### src/rtl/gray_step_monitor.sv
// Gray-code step monitor: converts each qualified Gray sample to binary and flags non-+1 steps.
// Optional build macro GRAY_MON_HOLD_OK_EN: a repeated sample counts as a legal hold, not an error.
module gray_step_monitor #(
  parameter int N     = 4,
  parameter int ERR_W = 8
) (
  input  logic             clk,
  input  logic             reset,
  input  logic [N-1:0]     gray_in,
  input  logic             in_valid,
  output logic [N-1:0]     bin_out,
  output logic             bin_valid,
  output logic             locked,
  output logic             wrap,
  output logic             step_err,
  output logic [ERR_W-1:0] err_count
);

  typedef enum logic {UNLOCKED, LOCKED} state_t;

`ifdef GRAY_MON_HOLD_OK_EN
  localparam bit HOLD_OK = 1'b1;
`else
  localparam bit HOLD_OK = 1'b0;
`endif

  state_t       state;
  logic [N-1:0] prev_bin;
  logic [N-1:0] new_bin;
  logic [N-1:0] expected;
  logic         acc;

  // NOTE: every variable assigned in always_comb gets a default first, so no latch is inferred.
  always_comb begin
    new_bin        = '0;
    acc            = gray_in[N-1];
    new_bin[N-1]   = acc;
    for (int i = N - 2; i >= 0; i--) begin
      acc        = acc ^ gray_in[i];
      new_bin[i] = acc;
    end
  end

  assign expected = prev_bin + N'(1);

  // NOTE: sequential state uses non-blocking assignments so all registers update together on the edge.
  always_ff @(posedge clk) begin
    if (reset) begin
      state     <= UNLOCKED;
      prev_bin  <= '0;
      bin_out   <= '0;
      bin_valid <= 1'b0;
      locked    <= 1'b0;
      wrap      <= 1'b0;
      step_err  <= 1'b0;
      err_count <= '0;
    end else begin
      bin_valid <= 1'b0;
      wrap      <= 1'b0;
      step_err  <= 1'b0;
      if (in_valid) begin
        bin_out   <= new_bin;
        prev_bin  <= new_bin;
        bin_valid <= 1'b1;
        case (state)
          UNLOCKED: begin
            state  <= LOCKED;
            locked <= 1'b1;
          end
          LOCKED: begin
            if (new_bin == expected) begin
              wrap <= &prev_bin;
            end else if (HOLD_OK && (new_bin == prev_bin)) begin
              // Stalled upstream: accept the repeat silently.
            end else begin
              // Resync to the new value so a single glitch costs exactly one error.
              step_err <= 1'b1;
              if (err_count != '1) err_count <= err_count + ERR_W'(1);
            end
          end
          default: state <= UNLOCKED;
        endcase
      end
    end
  end

endmodule

### config.mk
export PLATFORM = asap7
export DESIGN_NAME = gray_step_monitor
export DESIGN_NICKNAME = d
export VERILOG_FILES = /design/src/rtl/gray_step_monitor.sv
export SDC_FILE = /design/constraint.sdc
export NUM_CORES = 1
export LEC_CHECK = 0
export ABC_CLOCK_PERIOD_IN_PS = 720
export BUFFER_PORTS_ARGS = -buffer_cell BUFx2_ASAP7_75t_R
export CAP_MARGIN = 10
export CORE_MARGIN = 1
export CORE_UTILIZATION = 45
export CORNER = TC
export DETAILED_ROUTE_END_ITERATION = 6
export PLACE_DENSITY = 0.7
export SLEW_MARGIN = 25
export SYNTH_ARGS = -nofsm -noshare
export SYNTH_HDL_FRONTEND = slang
export SYNTH_SLANG_ARGS = --single-unit
### constraint.sdc
# times in ps, capacitances in fF
create_clock -name clk -period 720 [get_ports clk]
set_clock_uncertainty 10 [all_clocks]
set_input_delay 180 -clock clk [delete_from_list [all_inputs] [get_ports clk]]
set_output_delay 180 -clock clk [all_outputs]
set_load 5 [all_outputs]
==> out/metrics.cfg, run 1 <==
[worst_setup_path]
start_kind = input pin
worstPathMaxFanout = 10
end_kind = flop
reg2regPathDepth = 7
r2r-end = err_count[4]
rr_startpoint = prev_bin[0]
worstPathCellList = BUFx2, XOR2x2, XNOR2x1, OR2x2, AO222x2, OAI21x1, OR3x1, AND3x2
cp.buffers_inverters = 1
required_ps = 743
arrival_ps = 436
worst-r2r-setup-slack_ps = 379
crit_cells = 8
critPathTopFamily = compound AO/OA/AOI/OAI gates
critical-path-max-stage-delay_ps = 47
path_class = input pin to flop
slowest_stage = AO222x2

[yosys]
ys_types = 23
synth_compound_area_share_pct = 21.6
synth_xor_area_share_pct = 7.61
synth_seq_area_share_pct = 38.1
syn_area_um2 = 13.0
yosys_warnings = 1
yosys.area_share.simple_pct = 23.1
syn-num-nets = 113
ys_seq_elements = 17
synthAdderAreaFrac_pct = 0
avgSynthCellArea_um2 = 0.123
synthCells = 106
synth_comb_area_leader = simple AND/OR/NAND/NOR gates

[sta]
rsz0062_at_grt = no
report.final.slew_viol_count = 0
timing.setup.tns_ps = 0
fmax_mhz = 2420
timing.hold.ws_ps = 47.6
hold_violations = 0
setup_viol = 0
fin_crit_sh_pct = 57.3
slew_headroom_pct = 72.8
period_needed_ps = 413
worst_slew_pin_slew_ps = 87.1

[pwr]
ir_drop_mv = 2.01
power_density_mw_per_mm2 = 3950
p_leak_uw = 0.0136
total_power_uw = 63.0

[finish]
finalNetCount = 138
syn_to_final_growth_pct = 22.4
diodes = 0
drive_above_1_share_pct = 43.1
final_area_um2 = 15.9
final_core_util_pct = 58.1

[route]
ant_nets = 0
vias_per_cell = 5.40
drc = 0
route.final.wire_length_um = 215
drt_first_iter_violations = 23
num_vias = 907
dr.pass1.iters = 2
wl_per_cell_um = 1.28

[global_routing]
grt_max_degree = 16
grt_pass1_vias = 939
track_usage_pct = 5.34
gr-total-overflow = 0
grt_pass1_wl_um = 369

[placed_design]
numPortBuffers = 22
gp_congestion = 0.512
place_area_um2 = 15.5
hpwl_um = 174

[floorplanning]
rows = 19
core_um2 = 27.4
ioPinCount = 23
die_y_um = 7.38
die_width_um = 7.38
initial_core_util_pct = 47.5
dieArea_um2 = 54.4

[clock_tree]
clock-root-buffer = BUFx2
cts-resized-gates = 0
postCtsHoldBufs = 0
worstSkewPairLatency_ps = 45
numCtsBuffers = 3
cts_max_path_buffers = 2
cts_tree = done
cts_sinks = 17
h-tree-depth = 1
cts_setup_buffers = 0
path_clk_slew_ps = 30

[run]
drv_cap = 0

[hold_path]
worstHoldPathType = flop to flop
hold_path_depth = 1
whs_endpoint = err_count[7]
hp-start = err_count[7]

[run_status]
status = finished clean

Yosys cell counts:
cell      instances  area share (%)
OR3x1             6             4.0
BUFx2             1            0.56
DFFHQNx1         17              38
INVx2             2            0.90
BUFx6f            1             1.1
OR2x2             5             3.4
AND3x2            2             1.6
AOI21x1           1            0.90
AO21x1            7             4.7
OA21x2            5             3.9
NOR3x1            1             1.2
OAI21x1           4             3.6
INVx1            21             7.1
XNOR2x2           1             1.2
AND5x1            2             1.8
AO222x2           1             1.3
NAND2x1           6             4.0
OR4x1             3             2.4
NOR2x1            4             2.7
XNOR2x1           2             2.7
OA211x2           8             7.2
XOR2x2            3             3.7
AND2x2            3             2.0
through the flow:
step,setup slack (ps),instances
6_report,307,168
3_5_place_dp,255,164
2_1_floorplan,291,106
3_3_place_gp,257,164
5_1_grt,303,168
4_1_cts,308,168
cell families after synthesis:
| group | count (synthesis) |
|---|---|
| DFF | 17 |
| and+or+nand+nor | 32 |
| buffers and inverters | 25 |
| AOI/OAI and AO/OA | 26 |
| xor gates and xnor gates | 6 |
worst max-delay path by stage:
stage / start / to / slack (ps)
after global placement: gray_in[3] / err_count[4] / 257
after floorplan: gray_in[2] / err_count[4] / 291
final: gray_in[3] / err_count[4] / 307
after CTS: gray_in[3] / err_count[4] / 308
after global routing: gray_in[3] / err_count[6] / 303
after detailed placement: gray_in[3] / err_count[4] / 255
report_power, final:
group | total [µW] | switching, µW | internal, µW
Sequential | 30.4 | 1.38 | 29.0
Combinational | 13.4 | 7.18 | 6.25
Clock | 19.2 | 9.06 | 10.1
area by class of cell:
cell class	instances	area, µm²
inverters	23	1.04
flip-flops and latches	17	4.96
fillers	159	11.5
well taps	38	1.11
clock buffers	4	0.423
multi-input cells	64	6.81
repair buffers	22	1.60
per-layer routing:
| layer | GRT usage, % | routed length [µm] | up-vias |
|---|---|---|---|
| M3 | 10.5 | 98 | 38 |
| M1 | - | - | 394 |
| M6 | 0 | 0 | 0 |
| M2 | 10.9 | 88 | 462 |
| M4 | 2.39 | 16 | 13 |
| M5 | 2.45 | 12 | 0 |
| M7 | 0 | 0 | - |
registers in the layout, summed over array words and instances (netlist names):
name       count
bin_valid      1
err_count      8
state          1
prev_bin       4
wrap           1
locked         1
step_err       1
cells in the final DEF, fill, tap and decap left out:
master    instances
INVx2             2
INVx1            21
NOR2x1            4
XOR2x2            3
XNOR2x1           2
AO21x1            7
XNOR2x2           1
DFFHQNx1         17
OA211x2           8
OAI21x1           4
AOI21x1           1
OA21x2            5
AND5x1            2
BUFx10            1
NOR3x1            1
OR3x1             6
AO222x2           1
OR2x2             5
NAND2x1           6
AND2x2            3
AND3x2            2
BUFx2            25
OR4x1             3
No activity file was read; power rests on OpenSTA's default activity.
==> run 2: changes to the inputs <==
- ABC_CLOCK_PERIOD_IN_PS: 720 -> 415
- clock period: 720 -> 415 ps (I/O delays scaled with it)
==> out/metrics.cfg, run 2 (same netlist as run 1, synthesis figures left out) <==
[sta]
period_needed_ps = 343
worst_slew_pin_slew_ps = 89.6  ; was 87.1 ps
fmax_mhz = 2910
hold_violations = 0  ; unchanged
rsz0062_at_grt = no  ; unchanged
setup_viol = 0  ; unchanged
timing.setup.tns_ps = 0  ; unchanged
slew_headroom_pct = 72.0  ; was 72.8%
report.final.slew_viol_count = 0  ; unchanged
fin_crit_sh_pct = 82.7
timing.hold.ws_ps = 46.5  ; was 47.6 ps

[pwr]
ir_drop_mv = 3.63  ; was 2.01 mV
total_power_uw = 109  ; was 63.0 µW
pwr-share-seq_pct = 48.3  ; was 48.2%
netSwitchingPower_uw = 30.5  ; was 17.6 µW
p_comb_share_pct = 21.4  ; was 21.3%
p_leak_uw = 0.0136  ; unchanged
internal_power_uw = 78.7  ; was 45.4 µW
swShare_pct = 27.9  ; was 28.0%
p_clk_share_pct = 30.3  ; was 30.4%
power_density_mw_per_mm2 = 6850  ; was 3950 mW/mm²

[worst_setup_path]
reg2regPathDepth = 7  ; unchanged
rr_startpoint = prev_bin[0]  ; unchanged
required_ps = 439  ; was 743 ps
r2r-end = err_count[4]  ; unchanged
arrival_ps = 367  ; was 436 ps
worstPathMaxFanout = 10  ; unchanged
worst-r2r-setup-slack_ps = 72  ; was 379 ps
end_kind = flop  ; unchanged
path_class = flop to flop  ; was input pin to flop
crit_end = err_count[4]  ; unchanged
start_kind = flop  ; was input pin
crit_start = prev_bin[0]  ; was gray_in[3]

[global_routing]
gr-total-overflow = 0  ; unchanged
grt_pass1_wl_um = 363  ; was 369 µm
track_usage_pct = 5.30  ; was 5.34%
grt_pass1_vias = 919  ; was 939
grt_max_degree = 16  ; unchanged

[hold_path]
worstHoldPathType = flop to flop  ; unchanged

[route]
num_vias = 946  ; was 907
dr.pass1.iters = 3  ; was 2
wl_per_cell_um = 1.27  ; was 1.28 µm
vias_per_cell = 5.63  ; was 5.40
ant_nets = 0  ; unchanged
drc = 0  ; unchanged
route.final.wire_length_um = 214  ; was 215 µm
drt_first_iter_violations = 15  ; was 23

[clock_tree]
h-tree-depth = 1  ; unchanged
cts-resized-gates = 0  ; unchanged
cts_tree = done  ; unchanged
cts_max_path_buffers = 2  ; unchanged
path_clk_slew_ps = 30  ; about the same
numCtsBuffers = 3  ; unchanged
clock-root-buffer = BUFx2  ; unchanged
cts_sinks = 17  ; unchanged
postCtsHoldBufs = 0  ; unchanged
worstSkewPairLatency_ps = 45  ; about the same
cts_setup_buffers = 0  ; unchanged

[floorplanning]
initial_core_util_pct = 47.5  ; unchanged
dieArea_um2 = 54.4  ; unchanged
core_um2 = 27.4  ; unchanged
ioPinCount = 23  ; unchanged
die_y_um = 7.38  ; unchanged
rows = 19  ; unchanged
die_width_um = 7.38  ; unchanged

[finish]
diodes = 0  ; unchanged
largest_reg_flops = 8  ; unchanged
drive_above_1_share_pct = 43.1  ; unchanged
syn_to_final_growth_pct = 22.4  ; unchanged
finalNetCount = 138  ; unchanged
regMostFlops = err_count  ; unchanged
layout_commonest_cell = BUFx2  ; unchanged
stdcell_count = 168  ; unchanged
fillers = 153  ; was 159
final_cell_mix = BUFx2, INVx1, DFFHQNx1, OA211x2, AO21x1  ; unchanged
top_regs = err_count x8, prev_bin x4  ; unchanged

[placed_design]
numPortBuffers = 22  ; unchanged
place_inst = 164  ; unchanged
gp_congestion = 0.512  ; about the same
hpwl_um = 172  ; was 174 µm

[run_status]
status = finished clean  ; unchanged

[run]
drv_cap = 0  ; unchanged

-- run 2: how the worst min path moves through the flow --
stage,end,cells after the start,slack [ps],from
after floorplan,err_count[7],1,44,err_count[7]
after global placement,err_count[7],1,48,err_count[7]
final,err_count[7],1,46,err_count[7]
after detailed placement,err_count[7],1,47,err_count[7]
after CTS,err_count[7],1,47,err_count[7]
after global routing,err_count[7],1,50,err_count[7]
-- run 2: cell type report --
cell class,instances,area (µm²),area share [%]
inverter,23,1.04,6.50
sequential,17,4.96,31.1
timing repair buffer,22,1.60,10.1
clock buffer,4,0.423,2.65
multi-input combinational,64,6.81,42.7
tap,38,1.11,6.95
-- run 2: through the flow --
step	util, %	worst slack (ps)	cell area [µm²]
2_1_floorplan	-	62.1	13.0
3_3_place_gp	56.6	28.6	15.5
3_5_place_dp	56.6	25.8	15.5
4_1_cts	58.1	74.1	15.9
5_1_grt	58.1	65.9	15.9
6_report	58.1	71.9	15.9
-- run 2: worst max-delay path, stage by stage (launching register included) --
cell,delay (ps)
DFFHQNx1,86
XNOR2x1,36
XNOR2x1,27
OR2x2,25
AO222x2,47
OAI21x1,41
OR3x1,30
AND3x2,28
-- run 2: power by group through the flow --
| stage | registers [µW] | logic, µW | clock network, µW |
|---|---|---|---|
| floorplan | 53.9 | 19.9 | 0 |
| global placement | 54.7 | 23.2 | 0 |
| detailed placement | 54.8 | 23.4 | 0 |
| CTS | 52.8 | 23.4 | 33.7 |
| global route | 52.9 | 24.3 | 34.8 |
| finish | 52.8 | 23.3 | 33.1 |
-- run 2: per-layer routing --
| metal | wire length (µm) | track usage [%] |
|---|---|---|
| M2 | 85 | 11.0 |
| M3 | 94 | 9.98 |
| M4 | 21 | 2.71 |
| M5 | 12 | 2.45 |
| M6 | 0 | 0 |
| M7 | 0 | 0 |
==> run 3: changes to the inputs <==
- ABC_CLOCK_PERIOD_IN_PS: 415 -> 320
- clock period: 415 -> 320 ps (I/O delays scaled with it)
==> out/metrics.cfg, run 3 (same netlist as run 1, synthesis figures left out) <==
[finish]
seq_area_um2 = 4.96  ; unchanged
drive_above_1_share_pct = 46.4  ; was 43.1%
largest_reg_flops = 8  ; unchanged
syn_to_final_growth_pct = 29.3  ; was 22.4%
diodes = 0  ; unchanged
fillers = 169  ; was 153
final_core_util_pct = 61.4  ; was 58.1%
final_cell_mix = BUFx2, INVx1, DFFHQNx1, BUFx3, OA211x2  ; was BUFx2, INVx1, DFFHQNx1, OA211x2, AO21x1
top_regs = err_count x8, prev_bin x4  ; unchanged
layout_commonest_cell = BUFx2  ; unchanged
multi_input_area_um2 = 6.93  ; was 6.81 µm²
stdcell_count = 178  ; was 168
regMostFlops = err_count  ; unchanged
finalNetCount = 148  ; was 138

[floorplanning]
ioPinCount = 23  ; unchanged
initial_core_util_pct = 47.5  ; unchanged
die_y_um = 7.38  ; unchanged
dieArea_um2 = 54.4  ; unchanged
core_um2 = 27.4  ; unchanged
rows = 19  ; unchanged
die_width_um = 7.38  ; unchanged

[pwr]
internal_power_uw = 105  ; was 78.7 µW
pwr-share-seq_pct = 46.4  ; was 48.3%
netSwitchingPower_uw = 41.3  ; was 30.5 µW
p_leak_uw = 0.0149  ; was 0.0136 µW
power_density_mw_per_mm2 = 8690  ; was 6850 mW/mm²
total_power_uw = 146  ; was 109 µW
p_clk_share_pct = 29.6  ; was 30.3%
p_comb_share_pct = 24.0  ; was 21.4%
ir_drop_mv = 4.47  ; was 3.63 mV
swShare_pct = 28.2  ; was 27.9%

[sta]
rsz0062_at_grt = no  ; unchanged
setup_viol = 0  ; unchanged
report.final.slew_viol_count = 0  ; unchanged
fin_crit_sh_pct = 97.4  ; was 82.7%
fin_ws_ps = 8.35  ; was 71.9 ps
slew_headroom_pct = 72.1  ; was 72.0%
fmax_mhz = 3210  ; was 2910 MHz
period_needed_ps = 312  ; was 343 ps
worst_slew_pin_slew_ps = 89.1  ; was 89.6 ps
timing.hold.ws_ps = 37.4  ; was 46.5 ps
hold_violations = 0  ; unchanged

[clock_tree]
worstSkewPairLatency_ps = 45  ; about the same
numCtsBuffers = 3  ; unchanged
path_clk_slew_ps = 30  ; about the same
cts_max_path_buffers = 2  ; unchanged
cts_tree = done  ; unchanged
clock-root-buffer = BUFx2  ; unchanged
cts_sinks = 17  ; unchanged
postCtsHoldBufs = 0  ; unchanged
h-tree-depth = 1  ; unchanged

[run_status]
status = finished clean  ; unchanged

[route]
dr.pass1.iters = 2  ; was 3
ant_nets = 0  ; unchanged
route.final.wire_length_um = 231  ; was 214 µm
drt_first_iter_violations = 18  ; was 15
wl_per_cell_um = 1.30  ; was 1.27 µm
num_vias = 963  ; was 946
drc = 0  ; unchanged
vias_per_cell = 5.41  ; was 5.63

[worst_setup_path]
reg2regPathDepth = 7  ; unchanged
path_class = flop to flop  ; unchanged
start_kind = flop  ; unchanged
worstPathMaxFanout = 5  ; was 10
worst-r2r-setup-slack_ps = 8  ; was 72 ps
required_ps = 344  ; was 439 ps
r2r-end = err_count[4]  ; unchanged
arrival_ps = 336  ; was 367 ps
end_kind = flop  ; unchanged
rr_startpoint = prev_bin[0]  ; unchanged

[global_routing]
grt_pass1_wl_um = 393  ; was 363 µm
grt_pass1_vias = 972  ; was 919
track_usage_pct = 5.70  ; was 5.30%
gr-total-overflow = 0  ; unchanged
grt_max_degree = 16  ; unchanged

[placed_design]
gp_congestion = 0.519  ; was 0.512
hpwl_um = 180  ; was 172 µm
place_inst = 172  ; was 164
pre_cts_slack_ps = -33.5  ; was 25.8 ps
numPortBuffers = 22  ; unchanged

[hold_path]
hp-start = reset  ; was err_count[7]
worstHoldPathType = input pin to flop  ; was flop to flop
whs_endpoint = err_count[7]  ; unchanged
hold_path_depth = 2  ; was 1

[run]
drv_cap = 0  ; unchanged

[run 3: cell count changes in the layout (fill, tap and decap cells not counted), sizes merged]
cell / change
OAI21: +1
BUF: +9
[run 3: stage by stage]
| step | cell area (µm²) | TNS (ps) |
|---|---|---|
| finish | 16.8 | 0 |
| global route | 16.8 | 0 |
| CTS | 16.8 | 0 |
| detailed placement | 16.2 | -195 |
| global placement | 16.2 | -170 |
| floorplan | 13.0 | -23.6 |
[run 3: worst max path at each step]
stage / from / endpoint / slack (ps)
after global routing: prev_bin[0] / err_count[4] / 0.4
after detailed placement: gray_in[3] / err_count[4] / -33
after floorplan: gray_in[2] / err_count[4] / -9
after global placement: gray_in[3] / err_count[4] / -30
after CTS: prev_bin[0] / err_count[4] / 6
final: prev_bin[0] / err_count[4] / 8
[run 3: power by group through the flow]
stage	logic, µW	registers (µW)	clock network [µW]
after floorplan	25.8	69.9	0
after global placement	33.5	70.6	0
after detailed placement	33.9	70.6	0
after CTS	34.8	68.0	43.8
after global routing	36.6	68.1	45.7
final	35.1	67.9	43.4
[run 3: final cells by class]
class | instances | area share, %
repair buffers | 31 | 14.2
clock buffers | 4 | 2.51
multi-input cells | 65 | 41.1
well taps | 38 | 6.58
flip-flops and latches | 17 | 29.4
inverters | 23 | 6.15
[run 3: critical path, cell delays in order (launching register included)]
cell and delay [ps]:
DFFHQNx1 71, XNOR2x1 32, XNOR2x1 26, OR2x2 25
AO222x2 50, OAI21x1 30, OR3x1 26, AND3x2 28
[run 3: repair_timing]
action | CTS | global route
gates resized for setup | 0 | 0
cloned | 1 | 0
setup buffers | 0 | 1
pin swaps | 1 | 0
setup endpoints to repair | 1 | 1
endpoints found under the hold margin | 0 | 0
[run 3: routing by layer]
metal / part of all wire (%) / routed length, µm / vias to the layer above / global-route usage, %
M1: - / - / 416 / -
M2: 41 / 95 / 495 / 11.4
M3: 46 / 106 / 41 / 11.6
M4: 8.7 / 20 / 11 / 2.95
M5: 3.5 / 8 / 0 / 1.88
M6: 0 / 0 / 0 / 0
M7: 0 / 0 / - / 0
